[config.mk]
export PLATFORM = asap7
export DESIGN_NAME = pipeline_hazard_unit_flat
export DESIGN_NICKNAME = d
export VERILOG_FILES = /design/src/rtl/hazard_pkg.sv /design/src/rtl/pipeline_hazard_unit_if.sv /design/src/rtl/pipeline_hazard_unit_forward_sel.sv /design/src/rtl/pipeline_hazard_unit.sv /design/src/flat_wrapper.sv
export SDC_FILE = /design/constraint.sdc
export NUM_CORES = 1
export LEC_CHECK = 0
export ABC_AREA = 1
export BUFFER_PORTS_ARGS = -buffer_cell BUFx2_ASAP7_75t_R
export CAP_MARGIN = 10
export CORE_MARGIN = 1.2
export CORE_UTILIZATION = 51
export CORNER = TC
export DETAILED_ROUTE_END_ITERATION = 8
export HOLD_SLACK_MARGIN = 12.0
export PLACE_DENSITY = 0.81
export SLEW_MARGIN = 20
export SYNTH_ARGS = -nofsm -noshare
export SYNTH_HDL_FRONTEND = slang
export SYNTH_SLANG_ARGS = --single-unit
[constraint.sdc]
# times in ps, capacitances in fF
create_clock -name clk -period 320 [get_ports clk]
set_input_delay 64 -clock clk [delete_from_list [all_inputs] [get_ports clk]]
set_output_delay 64 -clock clk [all_outputs]
set_load 5 [all_outputs]
[src/rtl/hazard_pkg.sv]
// ----------------------------------------------------------------------------
// hazard_pkg
// Shared widths and forward-select encodings for the pipeline hazard unit.
// Rev 1.0 - initial release
// ----------------------------------------------------------------------------
`default_nettype none

package hazard_pkg;

  localparam int REG_W = 5;

  localparam logic [1:0] FWD_RF  = 2'b00;  // operand from register file
  localparam logic [1:0] FWD_WB  = 2'b01;  // operand from Writeback result
  localparam logic [1:0] FWD_MEM = 2'b10;  // operand from Memory result

endpackage : hazard_pkg

`default_nettype wire

[src/rtl/pipeline_hazard_unit_if.sv]
// ----------------------------------------------------------------------------
// pipeline_hazard_unit_if
// Pipeline-side register specifiers in, forwarding/stall controls and
// statistics counters out.
// Rev 1.0 - initial release
// ----------------------------------------------------------------------------
`default_nettype none

interface pipeline_hazard_unit_if
  import hazard_pkg::*;
#(
  parameter int CNT_W = 16
);

  logic             RegWriteW;
  logic             RegWriteM;
  logic             MemtoRegE;
  logic [REG_W-1:0] WriteRegM;
  logic [REG_W-1:0] WriteRegW;
  logic [REG_W-1:0] RsD;
  logic [REG_W-1:0] RtD;
  logic [REG_W-1:0] RsE;
  logic [REG_W-1:0] RtE;

  logic [1:0]       ForwardAE;
  logic [1:0]       ForwardBE;
  logic             FlushE;
  logic             StallD;
  logic             StallF;
  logic [CNT_W-1:0] stall_cnt;
  logic [CNT_W-1:0] fwdM_cnt;
  logic [CNT_W-1:0] fwdW_cnt;

  // Pipeline side: drives register specifiers, observes controls
  modport master (
    output RegWriteW, RegWriteM, MemtoRegE, WriteRegM, WriteRegW,
           RsD, RtD, RsE, RtE,
    input  ForwardAE, ForwardBE, FlushE, StallD, StallF,
           stall_cnt, fwdM_cnt, fwdW_cnt
  );

  // Hazard unit side
  modport slave (
    input  RegWriteW, RegWriteM, MemtoRegE, WriteRegM, WriteRegW,
           RsD, RtD, RsE, RtE,
    output ForwardAE, ForwardBE, FlushE, StallD, StallF,
           stall_cnt, fwdM_cnt, fwdW_cnt
  );

endinterface : pipeline_hazard_unit_if

`default_nettype wire

[src/rtl/pipeline_hazard_unit_forward_sel.sv]
// ----------------------------------------------------------------------------
// forward_sel
// Chooses the source of one Execute-stage ALU operand. The Memory stage wins
// over Writeback because it holds the younger value; register 0 is never
// forwarded since it is hard-wired to zero.
// Rev 1.0 - initial release
// ----------------------------------------------------------------------------
`default_nettype none

module forward_sel
  import hazard_pkg::*;
(
  input  wire logic [REG_W-1:0] srcE,
  input  wire logic [REG_W-1:0] WriteRegM,
  input  wire logic             RegWriteM,
  input  wire logic [REG_W-1:0] WriteRegW,
  input  wire logic             RegWriteW,
  output logic      [1:0]       fwd
);

  logic src_nonzero;
  assign src_nonzero = (srcE != '0);

  // Priority select: M result, then W result, else register file
  always_comb begin
    fwd = FWD_RF;
    if (src_nonzero && (srcE == WriteRegM) && RegWriteM)
      fwd = FWD_MEM;
    else if (src_nonzero && (srcE == WriteRegW) && RegWriteW)
      fwd = FWD_WB;
  end

endmodule : forward_sel

`default_nettype wire

[src/rtl/pipeline_hazard_unit.sv]
// ----------------------------------------------------------------------------
// pipeline_hazard_unit
// Forwarding and load-use stall control for a 5-stage pipeline, plus
// saturating hazard statistics counters.
// Rev 1.0 - initial release
// ----------------------------------------------------------------------------
`default_nettype none

module pipeline_hazard_unit
  import hazard_pkg::*;
#(
  parameter int CNT_W = 16
) (
  input  wire logic               clk,
  input  wire logic               rst_n,
  pipeline_hazard_unit_if.slave   hz
);

  localparam logic [CNT_W-1:0] CNT_MAX = {CNT_W{1'b1}};
  localparam logic [CNT_W-1:0] CNT_ONE = {{(CNT_W-1){1'b0}}, 1'b1};

  logic [1:0]       fwd_a_raw;
  logic [1:0]       fwd_b_raw;
  logic [1:0]       fwd_a;
  logic [1:0]       fwd_b;
  logic             lwstall_raw;
  logic             lwstall;
  logic             any_mem;
  logic             any_wb;
  logic [CNT_W-1:0] stall_cnt;
  logic [CNT_W-1:0] fwdm_cnt;
  logic [CNT_W-1:0] fwdw_cnt;

  forward_sel u_fwd_a (
    .srcE      (hz.RsE),
    .WriteRegM (hz.WriteRegM),
    .RegWriteM (hz.RegWriteM),
    .WriteRegW (hz.WriteRegW),
    .RegWriteW (hz.RegWriteW),
    .fwd       (fwd_a_raw)
  );

  forward_sel u_fwd_b (
    .srcE      (hz.RtE),
    .WriteRegM (hz.WriteRegM),
    .RegWriteM (hz.RegWriteM),
    .WriteRegW (hz.WriteRegW),
    .RegWriteW (hz.RegWriteW),
    .fwd       (fwd_b_raw)
  );

  // Load-use detect; a load to $0 still stalls, which is harmless and simpler
  always_comb begin
    lwstall_raw = hz.MemtoRegE && ((hz.RsD == hz.RtE) || (hz.RtD == hz.RtE));
  end

  // Controls are forced quiet while reset is held
  always_comb begin
    fwd_a   = rst_n ? fwd_a_raw   : FWD_RF;
    fwd_b   = rst_n ? fwd_b_raw   : FWD_RF;
    lwstall = rst_n ? lwstall_raw : 1'b0;
    any_mem = (fwd_a == FWD_MEM) || (fwd_b == FWD_MEM);
    any_wb  = ((fwd_a == FWD_WB) || (fwd_b == FWD_WB)) && !any_mem;
  end

  assign hz.ForwardAE = fwd_a;
  assign hz.ForwardBE = fwd_b;
  assign hz.FlushE    = lwstall;
  assign hz.StallD    = lwstall;
  assign hz.StallF    = lwstall;

  // Saturating statistics counters, cleared by reset
  always_ff @(posedge clk) begin
    if (!rst_n) begin
      stall_cnt <= '0;
      fwdm_cnt  <= '0;
      fwdw_cnt  <= '0;
    end else begin
      if (lwstall && (stall_cnt != CNT_MAX)) stall_cnt <= stall_cnt + CNT_ONE;
      if (any_mem && (fwdm_cnt  != CNT_MAX)) fwdm_cnt  <= fwdm_cnt  + CNT_ONE;
      if (any_wb  && (fwdw_cnt  != CNT_MAX)) fwdw_cnt  <= fwdw_cnt  + CNT_ONE;
    end
  end

  assign hz.stall_cnt = stall_cnt;
  assign hz.fwdM_cnt  = fwdm_cnt;
  assign hz.fwdW_cnt  = fwdw_cnt;

endmodule : pipeline_hazard_unit

`default_nettype wire

[src/flat_wrapper.sv]
// flat-port wrapper written by rule: the top's interface ports become plain ports
module pipeline_hazard_unit_flat import hazard_pkg::*;
#(
  parameter int CNT_W = 16
)
  (clk, rst_n, hz_RegWriteW, hz_RegWriteM, hz_MemtoRegE, hz_WriteRegM, hz_WriteRegW, hz_RsD, hz_RtD, hz_RsE, hz_RtE, hz_ForwardAE, hz_ForwardBE, hz_FlushE, hz_StallD, hz_StallF, hz_stall_cnt, hz_fwdM_cnt, hz_fwdW_cnt);
  pipeline_hazard_unit_if #(.CNT_W(CNT_W)) hz_i ();
  input  wire logic clk;
  input  wire logic rst_n;
  input wire logic [$bits(hz_i.RegWriteW)-1:0] hz_RegWriteW;
  input wire logic [$bits(hz_i.RegWriteM)-1:0] hz_RegWriteM;
  input wire logic [$bits(hz_i.MemtoRegE)-1:0] hz_MemtoRegE;
  input wire logic [$bits(hz_i.WriteRegM)-1:0] hz_WriteRegM;
  input wire logic [$bits(hz_i.WriteRegW)-1:0] hz_WriteRegW;
  input wire logic [$bits(hz_i.RsD)-1:0] hz_RsD;
  input wire logic [$bits(hz_i.RtD)-1:0] hz_RtD;
  input wire logic [$bits(hz_i.RsE)-1:0] hz_RsE;
  input wire logic [$bits(hz_i.RtE)-1:0] hz_RtE;
  output wire logic [$bits(hz_i.ForwardAE)-1:0] hz_ForwardAE;
  output wire logic [$bits(hz_i.ForwardBE)-1:0] hz_ForwardBE;
  output wire logic [$bits(hz_i.FlushE)-1:0] hz_FlushE;
  output wire logic [$bits(hz_i.StallD)-1:0] hz_StallD;
  output wire logic [$bits(hz_i.StallF)-1:0] hz_StallF;
  output wire logic [$bits(hz_i.stall_cnt)-1:0] hz_stall_cnt;
  output wire logic [$bits(hz_i.fwdM_cnt)-1:0] hz_fwdM_cnt;
  output wire logic [$bits(hz_i.fwdW_cnt)-1:0] hz_fwdW_cnt;
  assign hz_i.RegWriteW = hz_RegWriteW;
  assign hz_i.RegWriteM = hz_RegWriteM;
  assign hz_i.MemtoRegE = hz_MemtoRegE;
  assign hz_i.WriteRegM = hz_WriteRegM;
  assign hz_i.WriteRegW = hz_WriteRegW;
  assign hz_i.RsD = hz_RsD;
  assign hz_i.RtD = hz_RtD;
  assign hz_i.RsE = hz_RsE;
  assign hz_i.RtE = hz_RtE;
  assign hz_ForwardAE = hz_i.ForwardAE;
  assign hz_ForwardBE = hz_i.ForwardBE;
  assign hz_FlushE = hz_i.FlushE;
  assign hz_StallD = hz_i.StallD;
  assign hz_StallF = hz_i.StallF;
  assign hz_stall_cnt = hz_i.stall_cnt;
  assign hz_fwdM_cnt = hz_i.fwdM_cnt;
  assign hz_fwdW_cnt = hz_i.fwdW_cnt;
  pipeline_hazard_unit #(.CNT_W(CNT_W)) u_core (.clk(clk), .rst_n(rst_n), .hz(hz_i));
endmodule
### Yosys cells after proc, flatten, opt, wreduce, memory -nomap -nowiden

Cells that the tools add are included.

* register bits: 48
* input port bits: 35
* output and inout bits: 55
* word-level logic and storage cells: 45

* $add $sub $neg: 3
* eq/ne operators: 13
* multiplexer cells: 7
* reduce and logical (&&, ||, !) cells: 19

Operators with widths (number)
* adder 16 x 1 -> 16 bit, second input constant: 3
* inequality test 16 bit, second input constant: 3
* == test 5 bit: 6
* logical AND 1 bit: 13
* nonzero test 5 bit: 2
* 2-to-1 mux 2 bit: 4
* == test 2 x 1 -> 1 bit, second input constant: 2
* == test 2 bit, second input constant: 2
* logical OR 1 bit: 3
* 2-to-1 mux 1 bit: 3
* zero test 1 bit: 1

### Longest topological paths before layout

Gate-level depths: netlist of run 1.

* depth in word-level cells: 11
* mapped depth: 13
* depth with buffers taken out: 11

### Cells and area by module

A second synthesis of run 1 with hierarchy kept.

* cells, all modules: 465
* area total of the unflattened synthesis: 54.544 µm²

By module, submodules not included
* pipeline_hazard_unit: times used 1, cells an instance 391, area each 46.583 µm²
* forward_sel: times used 2, cells an instance 37, area each 3.980 µm²

### Worst setup path after synthesis of run 1

OpenSTA, ideal clock, no wires.

* path kind: input port to output port
* from: input hz_RtE[2]
* to: output hz_StallD
* arrival: 313.5 ps
* slack: -57.5 ps
* stages on the path: 8
* buffers on the path: 3
* cell sequence: BUFx6f > XOR2x2 > NOR2x1 > AND4x1 > OAI21x1 > BUFx2 > INVx1 > BUFx2

* word-level cells in the longest chain between the ends: 4

RTL lines
* start, declared: RTL line flat_wrapper.sv:18 `input wire logic [$bits(hz_i.RtE)-1:0] hz_RtE;`
* == test 5 bit: RTL line pipeline_hazard_unit.sv:54 `lwstall_raw = hz.MemtoRegE && ((hz.RsD == hz.RtE) || (hz.RtD == hz.RtE));`
* logical OR 1 bit *: RTL line pipeline_hazard_unit.sv:54
* logical AND 1 bit *: RTL line pipeline_hazard_unit.sv:54
* 2-to-1 mux 1 bit *: RTL line pipeline_hazard_unit.sv:61 `lwstall = rst_n ? lwstall_raw : 1'b0;`
* end, declared: RTL line flat_wrapper.sv:22 `output wire logic [$bits(hz_i.StallD)-1:0] hz_StallD;`

Mark *: on every way between the ends. The rest lies on a longest branch, timed or not.

### Final worst setup path of run 1

* from: register u_core.fwdm_cnt[1], in the netlist u_core.hz.fwdM_cnt[1]
* to: register u_core.fwdm_cnt[4], in the netlist u_core.hz.fwdM_cnt[4]

* word-level cells in the longest chain between the ends: 2

RTL lines
* start, declared: RTL line pipeline_hazard_unit.sv:31 `logic [CNT_W-1:0] fwdm_cnt;`
* start signal, assigned: RTL line pipeline_hazard_unit.sv:80 `if (any_mem && (fwdm_cnt != CNT_MAX)) fwdm_cnt <= fwdm_cnt + CNT_ONE;`
* parallel branches: the longest is 2 deep, another holds adder 16 x 1 -> 16 bit

Several ways; the timed one is not identified.
A chain may end at the register's enable or synchronous reset.

==> flow_summary.ini, run 1 <==
[global_routing]
grt_pass1_wl_um = 1730
grt_pass1_vias = 3903
grtUsageTotal = 0.0777
grt_max_degree = 32
grt_overflow = 0

[setup_path]
ff2ff_setup_slack_ps = 13
start_kind = register
critPathMaxFanout = 11
rr_startpoint = u_core.hz.fwdM_cnt[1]$_SDFFE_PN0P_
cp.required_ps = 361
crit_type = register to register
cp.arrival_ps = 349
crit_start = u_core.hz.fwdM_cnt[1]$_SDFFE_PN0P_
rr_worst_depth = 11
r2r-end = u_core.hz.fwdM_cnt[4]$_SDFFE_PN0P_
endpoint_kind = register

[sta]
rsz0062_at_grt = no
setup_violations = 0
fin_skew_ps = 6.01
fmax_mhz = 3250
fin_crit_sh = 0.960
fin_crit_ps = 307
hold_ws_ps = 47.7
slew_headroom = 0.720
worst_slew_pin_slew_ps = 89.5
slew_viol_final = 0
finalHoldViolCount = 0

[synth]
seq_area_frac_synth = 0.248
async_reset_ff_frac = 0
synth_top_cell_by_area = DFFHQNx1
syn_inst = 469
syn-cell-area_um2 = 56.4
synth_top_area_share = 0.248
synth.yosys.warnings = 1
ys_ff_latch = 48
yosys.cell_types.count = 25
syn_nets = 504
syn_avg_cell_area_um2 = 0.120
synth_top_cells_by_area = DFFHQNx1 (25%), XOR2x2 (11%), NAND2x1 (11%), AOI21x1 (9.9%), OAI21x1 (9.7%)
synth-main-ff-cell = DFFHQNx1
yosys.cell_count.top_type = NAND2x1
synth_common_cells = NAND2x1 (71), INVx1 (62), NOR2x1 (61)

[die]
coreArea_um2 = 107
die_w_um = 12.9
start_util = 0.527
die_area_um2 = 167
rows = 38
pin_count = 90
dieHeight_um = 12.9

[clock_tree]
h-tree-depth = 2
path_clk_slew_ps = 43
root_buffer = BUFx2
cts_sinks = 48
numCtsBuffers = 5
cts_buffer_depth = 2
cts_tree = done
insertion_delay_ps = 58

[placed_design]
place.port_buffers = 89
gp_congestion = 0.528
dp_hpwl_um = 871

[cells_and_area]
n_antenna_cell = 0
final_util = 0.633
drive_gt1_frac = 0.389
multi_input_comb_area_um2 = 38.3
area_growth_pct = 20.1
nFillCells = 588
seqCellArea_um2 = 14.0
final_nets = 609

[routing]
first_pass_iters = 3
vias = 3925
final_antenna_net_count = 0
drc = 0
wl_per_cell_um = 1.60
vias_per_cell = 6.04
drt-total-wl_um = 1040
drtIter0Drc = 41

[min_path]
hold_depth = 4
hold_end = u_core.hz.stall_cnt[0]$_SDFFE_PN0P_
hold_path_class = primary input to register
worstHoldStart = rst_n

[status]
status = completed

[power]
ir_drop_mv = 2.30
p_per_area_mw_per_mm2 = 4660
leakagePower_nw = 64.5

[run]
max_cap_violations = 0
==> area by class of cell <==
cell class | count | share of cell area
Multi-Input combinational cell | 334 | 0.565
Clock buffer | 7 | 0.00883
Timing Repair Buffer | 118 | 0.141
Tap cell | 76 | 0.0327
Inverter | 67 | 0.0459
Sequential cell | 48 | 0.207
==> report_power, final <==
part	internal, W	switching [W]	leakage (nW)	total (W)
Combinational	0.0000263	0.0000298	53.4	0.0000562
Clock	0.0000274	0.0000558	0.614	0.0000831
Sequential	0.000176	0.000000263	10.5	0.000176
Total	0.000230	0.0000858	64.5	0.000316
==> worst max-delay path, cell delays in order (launching register included) <==
cell and delay (ps):
DFFHQNx1 70, NOR2x2 22, NAND2x2 18, NOR2x2 17, AND3x1 29, NAND2x2 24
NOR2x2 19, NOR2x2 16, BUFx6f 25, BUFx3 26, NAND2x2 10, AOI21x1 11
==> per-stage QoR <==
step | setup slack, ps | instance area (um^2) | std cells | power (W) | setup TNS (ps)
after floorplan | -9.76 | 57.8 | 469 | 0.000228 | -165
after global placement | 5.32 | 66.3 | 637 | 0.000240 | 0
after detailed placement | 3.55 | 66.3 | 637 | 0.000241 | 0
after CTS | 5.03 | 67.0 | 644 | 0.000318 | 0
after global routing | 0.00253 | 67.7 | 650 | 0.000324 | 0
final | 12.7 | 67.7 | 650 | 0.000316 | 0
==> worst max-delay path by stage <==
| stage | depth (start not counted) | to | slack, ps |
|---|---|---|---|
| 3_5_place_dp | 10 | u_core.hz.stall_cnt[11]$_SDFFE_PN0P_ | 4 |
| 6_report | 11 | u_core.hz.fwdM_cnt[4]$_SDFFE_PN0P_ | 13 |
| 5_1_grt | 11 | u_core.hz.fwdM_cnt[4]$_SDFFE_PN0P_ | 0.003 |
| 4_1_cts | 11 | u_core.hz.fwdM_cnt[4]$_SDFFE_PN0P_ | 5 |
| 3_3_place_gp | 9 | u_core.hz.stall_cnt[4]$_SDFFE_PN0P_ | 5 |
| 2_1_floorplan | 12 | u_core.hz.fwdW_cnt[8]$_SDFFE_PN0P_ | -10 |
==> cells in the final DEF, fill, tap and decap left out, types with 2 or more instances in the layout <==
cell / count
BUFx2: 94
NAND2x1: 62
INVx1: 59
NOR2x1: 58
AOI21x1: 48
DFFHQNx1: 48
OAI21x1: 47
XOR2x2: 40
BUFx3: 20
XNOR2x2: 11
NAND2x2: 11
NOR2x2: 11
AND2x2: 11
AO21x1: 8
BUFx6f: 8
INVx2: 7
NAND3x1: 7
AND4x1: 5
AND3x1: 5
BUFx4f: 3
XOR2x1: 2
OA21x2: 2
OR3x1: 2
==> cell families (layout without fill, tap and decap cells) <==
logic type / Yosys count / count (layout) / synth area share
AND/OR/NAND/NOR: 176 / 176 / 0.297
XOR/XNOR: 53 / 53 / 0.151
AO/OA/AOI/OAI: 105 / 105 / 0.213
flip-flops: 48 / 48 / 0.248
buffers and inverters: 87 / 192 / 0.0911
==> per-layer routing <==
layer / routed length (um) / global-route usage / up-vias
M1: - / - / 1655
M4: 117 / 0.0376 / 35
M6: 0 / 0 / 0
M3: 520 / 0.160 / 161
M7: 0 / 0 / -
M5: 33 / 0.0200 / 0
M2: 373 / 0.161 / 2074
==> flip-flops by register name (all words and copies together), names as in the netlist <==
signal and cells:
u_core.hz.fwdW_cnt 16, u_core.hz.fwdM_cnt 16, u_core.hz.stall_cnt 16
==> timing repair <==
item / CTS / global route
setup buffers: 0 / 6
endpoints found under the setup margin: 8 / 28
hold buffers: 0 / 0
pin swaps: 0 / 2
gates resized for setup: 1 / 2
Power figures use the tool's default switching activity.
==> run 2: changes to the inputs <==
CORE_MARGIN = not set   (was 1.2)
SYNTH_HIERARCHICAL = 1   (was not set)
SYNTH_MINIMUM_KEEP_SIZE = 0   (was not set)
==> flow_summary.ini, run 2 <==
[global_routing]
grt_pass1_vias = 4022
grt_max_degree = 21
grt_pass1_wl_um = 1670
grtUsageTotal = 0.0816
grt_overflow = 0

[synth]
async_reset_ff_frac = 0
syn-cell-area_um2 = 54.5
synth-main-ff-cell = DFFHQNx1
synth_top_cells_by_area = DFFHQNx1 (26%), NOR2x1 (11%), AOI21x1 (8.8%), NAND2x1 (7.7%), INVx1 (5.5%)
synth_common_cells = NOR2x1 (69), INVx1 (68), DFFHQNx1 (48), NAND2x1 (48), AOI21x1 (41)
synth_top_area_share = 0.257
synth_top_cell_by_area = DFFHQNx1
synth.yosys.warnings = 35
syn_inst = 465
seq_area_frac_synth = 0.257
yosys.cell_types.count = 31
ys_ff_latch = 48
syn_nets = 500
syn_avg_cell_area_um2 = 0.117
yosys.cell_count.top_type = NOR2x1

[power]
leakagePower_nw = 60.8
ir_drop_mv = 2.44
total_power_w = 0.000345
p_per_area_mw_per_mm2 = 5220

[cells_and_area]
final_nets = 614
finalNonFillerCells = 656
finalInstanceArea_um2 = 66.0
area_growth_pct = 21.0
n_antenna_cell = 0
final_common_cell = BUFx2
nFillCells = 571
drive_gt1_frac = 0.374
final_cell_mix = BUFx2 (88), INVx1 (68), NOR2x1 (68), DFFHQNx1 (48), NAND2x1 (47)

[sta]
worst_slew_pin_slew_ps = 87.5
rsz0062_at_grt = no
slew_headroom = 0.727
finalHoldViolCount = 0
setup_violations = 0
slew_viol_final = 0
fmax_mhz = 3220
fin_crit_sh = 0.970
hold_ws_ps = 50.8
fin_skew_ps = 7.26
fin_crit_ps = 310

[min_path]
worstHoldStart = rst_n
hold_path_class = primary input to register

[clock_tree]
insertion_delay_ps = 59
cts_buffer_depth = 2
cts_tree = done
h-tree-depth = 2
numCtsBuffers = 5
root_buffer = BUFx2
path_clk_slew_ps = 47
ctsHoldBuffers = 0
cts_sinks = 48

[die]
start_util = 0.515
rows = 38
dieHeight_um = 12.3
die_w_um = 12.3
coreArea_um2 = 106
pin_count = 90
die_area_um2 = 152

[routing]
wl_per_cell_um = 1.49
drt-total-wl_um = 980
vias = 3836
drtIter0Drc = 38
final_antenna_net_count = 0
vias_per_cell = 5.85
first_pass_iters = 3
drc = 0

[setup_path]
start_kind = primary input
crit_type = primary input to output pin
cp.arrival_ps = 246
crit_family = simple AND/OR/NAND/NOR gates
path_cells = BUFx2 > NOR2x2 > AND3x1 > NOR2x1 > NAND2x1 > NOR2x2 > NAND2x1 > BUFx3 > INVx1 > BUFx3
endpoint_kind = output pin
cp.required_ps = 256
crit_slowest_cell = AND3x1
crit_start = hz_RtE[4]
critPathMaxFanout = 5
rr_startpoint = u_core/hz.fwdM_cnt[9]$_SDFFE_PN0P_
path_buf_inv = 4
max_stage_delay_ps = 28

[placed_design]
post-place-cells = 648
dp_hpwl_um = 839
dpl_cell_area_um2 = 64.9
place.port_buffers = 89
gp_congestion = 0.538

[status]
status = completed

[run]
max_cap_violations = 0
run 2: cell families after synthesis:
family,after synthesis,share of synthesized area
buffers and inverters,95,0.0925
DFF,48,0.257
and+or+nand+nor,205,0.380
xor gates and xnor gates,31,0.0933
AOI/OAI and AO/OA,86,0.177
run 2: final cells by class:
| type | instances | area (um^2) | area share |
|---|---|---|---|
| inverters | 83 | 3.88 | 0.0587 |
| multi-input cells | 322 | 35.6 | 0.540 |
| clock buffers | 7 | 0.773 | 0.0117 |
| well taps | 76 | 2.22 | 0.0336 |
| flip-flops and latches | 48 | 14.0 | 0.212 |
| repair buffers | 119 | 9.43 | 0.143 |
| clock inverters | 1 | 0.102 | 0.00155 |
run 2: what timing repair did:
item                                    CTS  global route
gates cloned                              0             0
endpoints found under the setup margin    2             1
gates resized for setup                   5             3
pin swaps                                 5             4
setup buffers                             1             0
run 2: metrics by stage:
step,setup slack [ps],utilization,TNS [ps]
floorplan,-19.9,-,-174
global placement,-49.1,0.614,-1293
detailed placement,-52.7,0.614,-1441
finish,9.65,0.624,0
global route,1.52,0.624,0
CTS,1.20,0.623,0
run 2: path summary, 6_finish.rpt:
| kind | slack (ps) | endpoint | cells after the start |
|---|---|---|---|
| worst max-delay path | 10 | hz_ForwardBE[0] | 10 |
| worst min-delay path | 51 | u_core/hz.fwdM_cnt[2]$_SDFFE_PN0P_ | 3 |
| worst max register to register | 26 | u_core/hz.fwdM_cnt[2]$_SDFFE_PN0P_ | 8 |
| worst min register to register | 53 | u_core/hz.fwdM_cnt[15]$_SDFFE_PN0P_ | 1 |
run 2: per-layer routing:
metal | share of wire | global-route usage | up-vias | wire length [um]
M1 | - | - | 1653 | -
M2 | 0.37 | 0.165 | 1968 | 366
M3 | 0.49 | 0.171 | 172 | 485
M4 | 0.094 | 0.0347 | 43 | 92
M5 | 0.038 | 0.0263 | 0 | 37
M6 | 0 | 0 | 0 | 0
M7 | 0 | 0 | - | 0
run 2: tightest hold or removal path, stage by stage:
cell    delay, ps
BUFx2          26
OA21x2         22
AND2x2         18
run 2: report_power, final:
| group | internal (W) | leakage, nW | switching [W] | total (W) |
|---|---|---|---|---|
| Clock | 0.0000442 | 1.08 | 0.0000602 | 0.000104 |
| Combinational | 0.0000293 | 49.3 | 0.0000343 | 0.0000636 |
| Sequential | 0.000176 | 10.5 | 0.000000378 | 0.000176 |
| Total | 0.000250 | 60.8 | 0.0000949 | 0.000345 |
==> run 3: changes to the inputs <==
CELL_PAD_IN_SITES_DETAIL_PLACEMENT = 2   (was not set)
CELL_PAD_IN_SITES_GLOBAL_PLACEMENT = 2   (was not set)
CORE_UTILIZATION = 31   (was 51)
PLACE_DENSITY = 0.8   (was 0.81)
==> flow_summary.ini, run 3 (synthesis results as in run 2) <==
[setup_path]
rr_startpoint = u_core/hz.fwdM_cnt[0]$_SDFFE_PN0P_
critPathMaxFanout = 4
r2r-end = u_core/hz.fwdM_cnt[2]$_SDFFE_PN0P_
rr_worst_depth = 8
endpoint_kind = output pin
ff2ff_setup_slack_ps = 33
cp.required_ps = 256
start_kind = primary input
cp.arrival_ps = 248
crit_type = primary input to output pin

[placed_design]
dp_hpwl_um = 1070
post-place-cells = 672
gp_congestion = 0.573
place.port_buffers = 89

[power]
leakagePower_nw = 62.4
total_power_w = 0.000350
p_per_area_mw_per_mm2 = 5190
ir_drop_mv = 2.04

[min_path]
hold_depth = 1
hold_end = u_core/hz.fwdW_cnt[15]$_SDFFE_PN0P_
hold_path_class = register to register
worstHoldStart = u_core/hz.fwdW_cnt[15]$_SDFFE_PN0P_

[cells_and_area]
n_antenna_cell = 0
nFillCells = 1094
multi_input_comb_area_um2 = 35.7
final_nets = 621
drive_gt1_frac = 0.385
area_growth_pct = 23.4
seqCellArea_um2 = 14.0
final_common_cell = BUFx2
finalNonFillerCells = 683
final_cell_mix = BUFx2 (80), NOR2x1 (68), INVx1 (67), DFFHQNx1 (48), NAND2x1 (46)

[die]
die_w_um = 15.3
die_area_um2 = 233
coreArea_um2 = 171
start_util = 0.318
pin_count = 90
rows = 48
dieHeight_um = 15.3

[sta]
rsz0062_at_grt = yes
slew_headroom = 0.764
fin_crit_ps = 312
fin_crit_sh = 0.974
slew_viol_final = 0
fmax_mhz = 3210
worst_slew_pin_slew_ps = 75.5
finalHoldViolCount = 0
fin_skew_ps = 4.99
setup_violations = 0

[routing]
drtIter0Drc = 37
vias = 3934
vias_per_cell = 5.76
final_antenna_net_count = 0
drc = 0
first_pass_iters = 2
wl_m4_um = 78
drt-total-wl_um = 1240
m3_length_um = 629
wl_m2_um = 494
wl_per_cell_um = 1.81

[clock_tree]
path_clk_slew_ps = 30
h-tree-depth = 2
ctsHoldBuffers = 0
cts_tree = done
numCtsBuffers = 5
insertion_delay_ps = 60
cts_buffer_depth = 2
cts_sinks = 48
root_buffer = BUFx4

[global_routing]
grt.busiest_layer = M3
grtUsageTotal = 0.0675
grt.m2_usage = 0.142
grt_overflow = 0
gr-usage-m4 = 0.0213
grt_max_degree = 29
grt_pass1_wl_um = 2030
grt_pass1_vias = 4222
grtUsagem3 = 0.145

[run]
max_cap_violations = 0

[status]
status = completed
## run 3: cell type report
class                   instances  area share
multi-input cells             322       0.530
inverters                      83      0.0578
clock inverters                 1     0.00108
well taps                      96      0.0416
repair buffers                126       0.150
flip-flops and latches         48       0.208
clock buffers                   7      0.0117
## run 3: routing by layer
layer,share of wire,up-vias
M1,-,1666
M7,0,-
M3,0.51,141
M4,0.063,39
M6,0,0
M5,0.029,0
M2,0.40,2088
## run 3: worst max-delay path, cell delays in order
cell	delay (ps)
BUFx2	21
INVx1	13
NOR2x1	14
NOR3x1	19
NAND2x2	19
NOR2x2	15
BUFx3	20
BUFx3	18
AND2x2	19
BUFx3	23
## run 3: worst max-delay path by stage
stage	from	end	cells past startpoint
final	hz_WriteRegM[1]	hz_ForwardBE[1]	10
after global routing	hz_RsE[0]	u_core/hz.fwdW_cnt[7]$_SDFFE_PN0P_	15
after CTS	hz_RtE[2]	hz_ForwardBE[0]	11
after detailed placement	hz_RsE[1]	u_core/hz.fwdW_cnt[14]$_SDFFE_PN0P_	15
after global placement	hz_RtE[4]	u_core/hz.fwdW_cnt[0]$_SDFFE_PN0P_	16
after floorplan	hz_WriteRegW[2]	u_core/hz.fwdW_cnt[0]$_SDFFE_PN0P_	13
## run 3: through the flow
step / utilization / area (um^2) / setup slack [ps] / TNS (ps) / hold slack (ps)
floorplan: - / 54.5 / -19.9 / -174 / 52.0
global placement: 0.384 / 65.9 / -53.6 / -1437 / 53.4
detailed placement: 0.384 / 65.9 / -59.0 / -1667 / 54.4
CTS: 0.390 / 66.9 / -5.68 / -5.68 / 54.2
global route: 0.393 / 67.3 / -0.698 / -1.06 / 56.7
finish: 0.393 / 67.3 / 8.31 / 0 / 54.4
## run 3: power breakdown
part	switching, W	internal, W
logic	0.0000355	0.0000301
registers	0.000000379	0.000177
clock network	0.0000612	0.0000459
## run 3: what timing repair did
action                     in CTS  in global routing
pin swaps                      14                  7
setup buffers                   0                  4
setup endpoints to repair       5                  6
gates cloned                    0                  1
resized for setup              10                  5
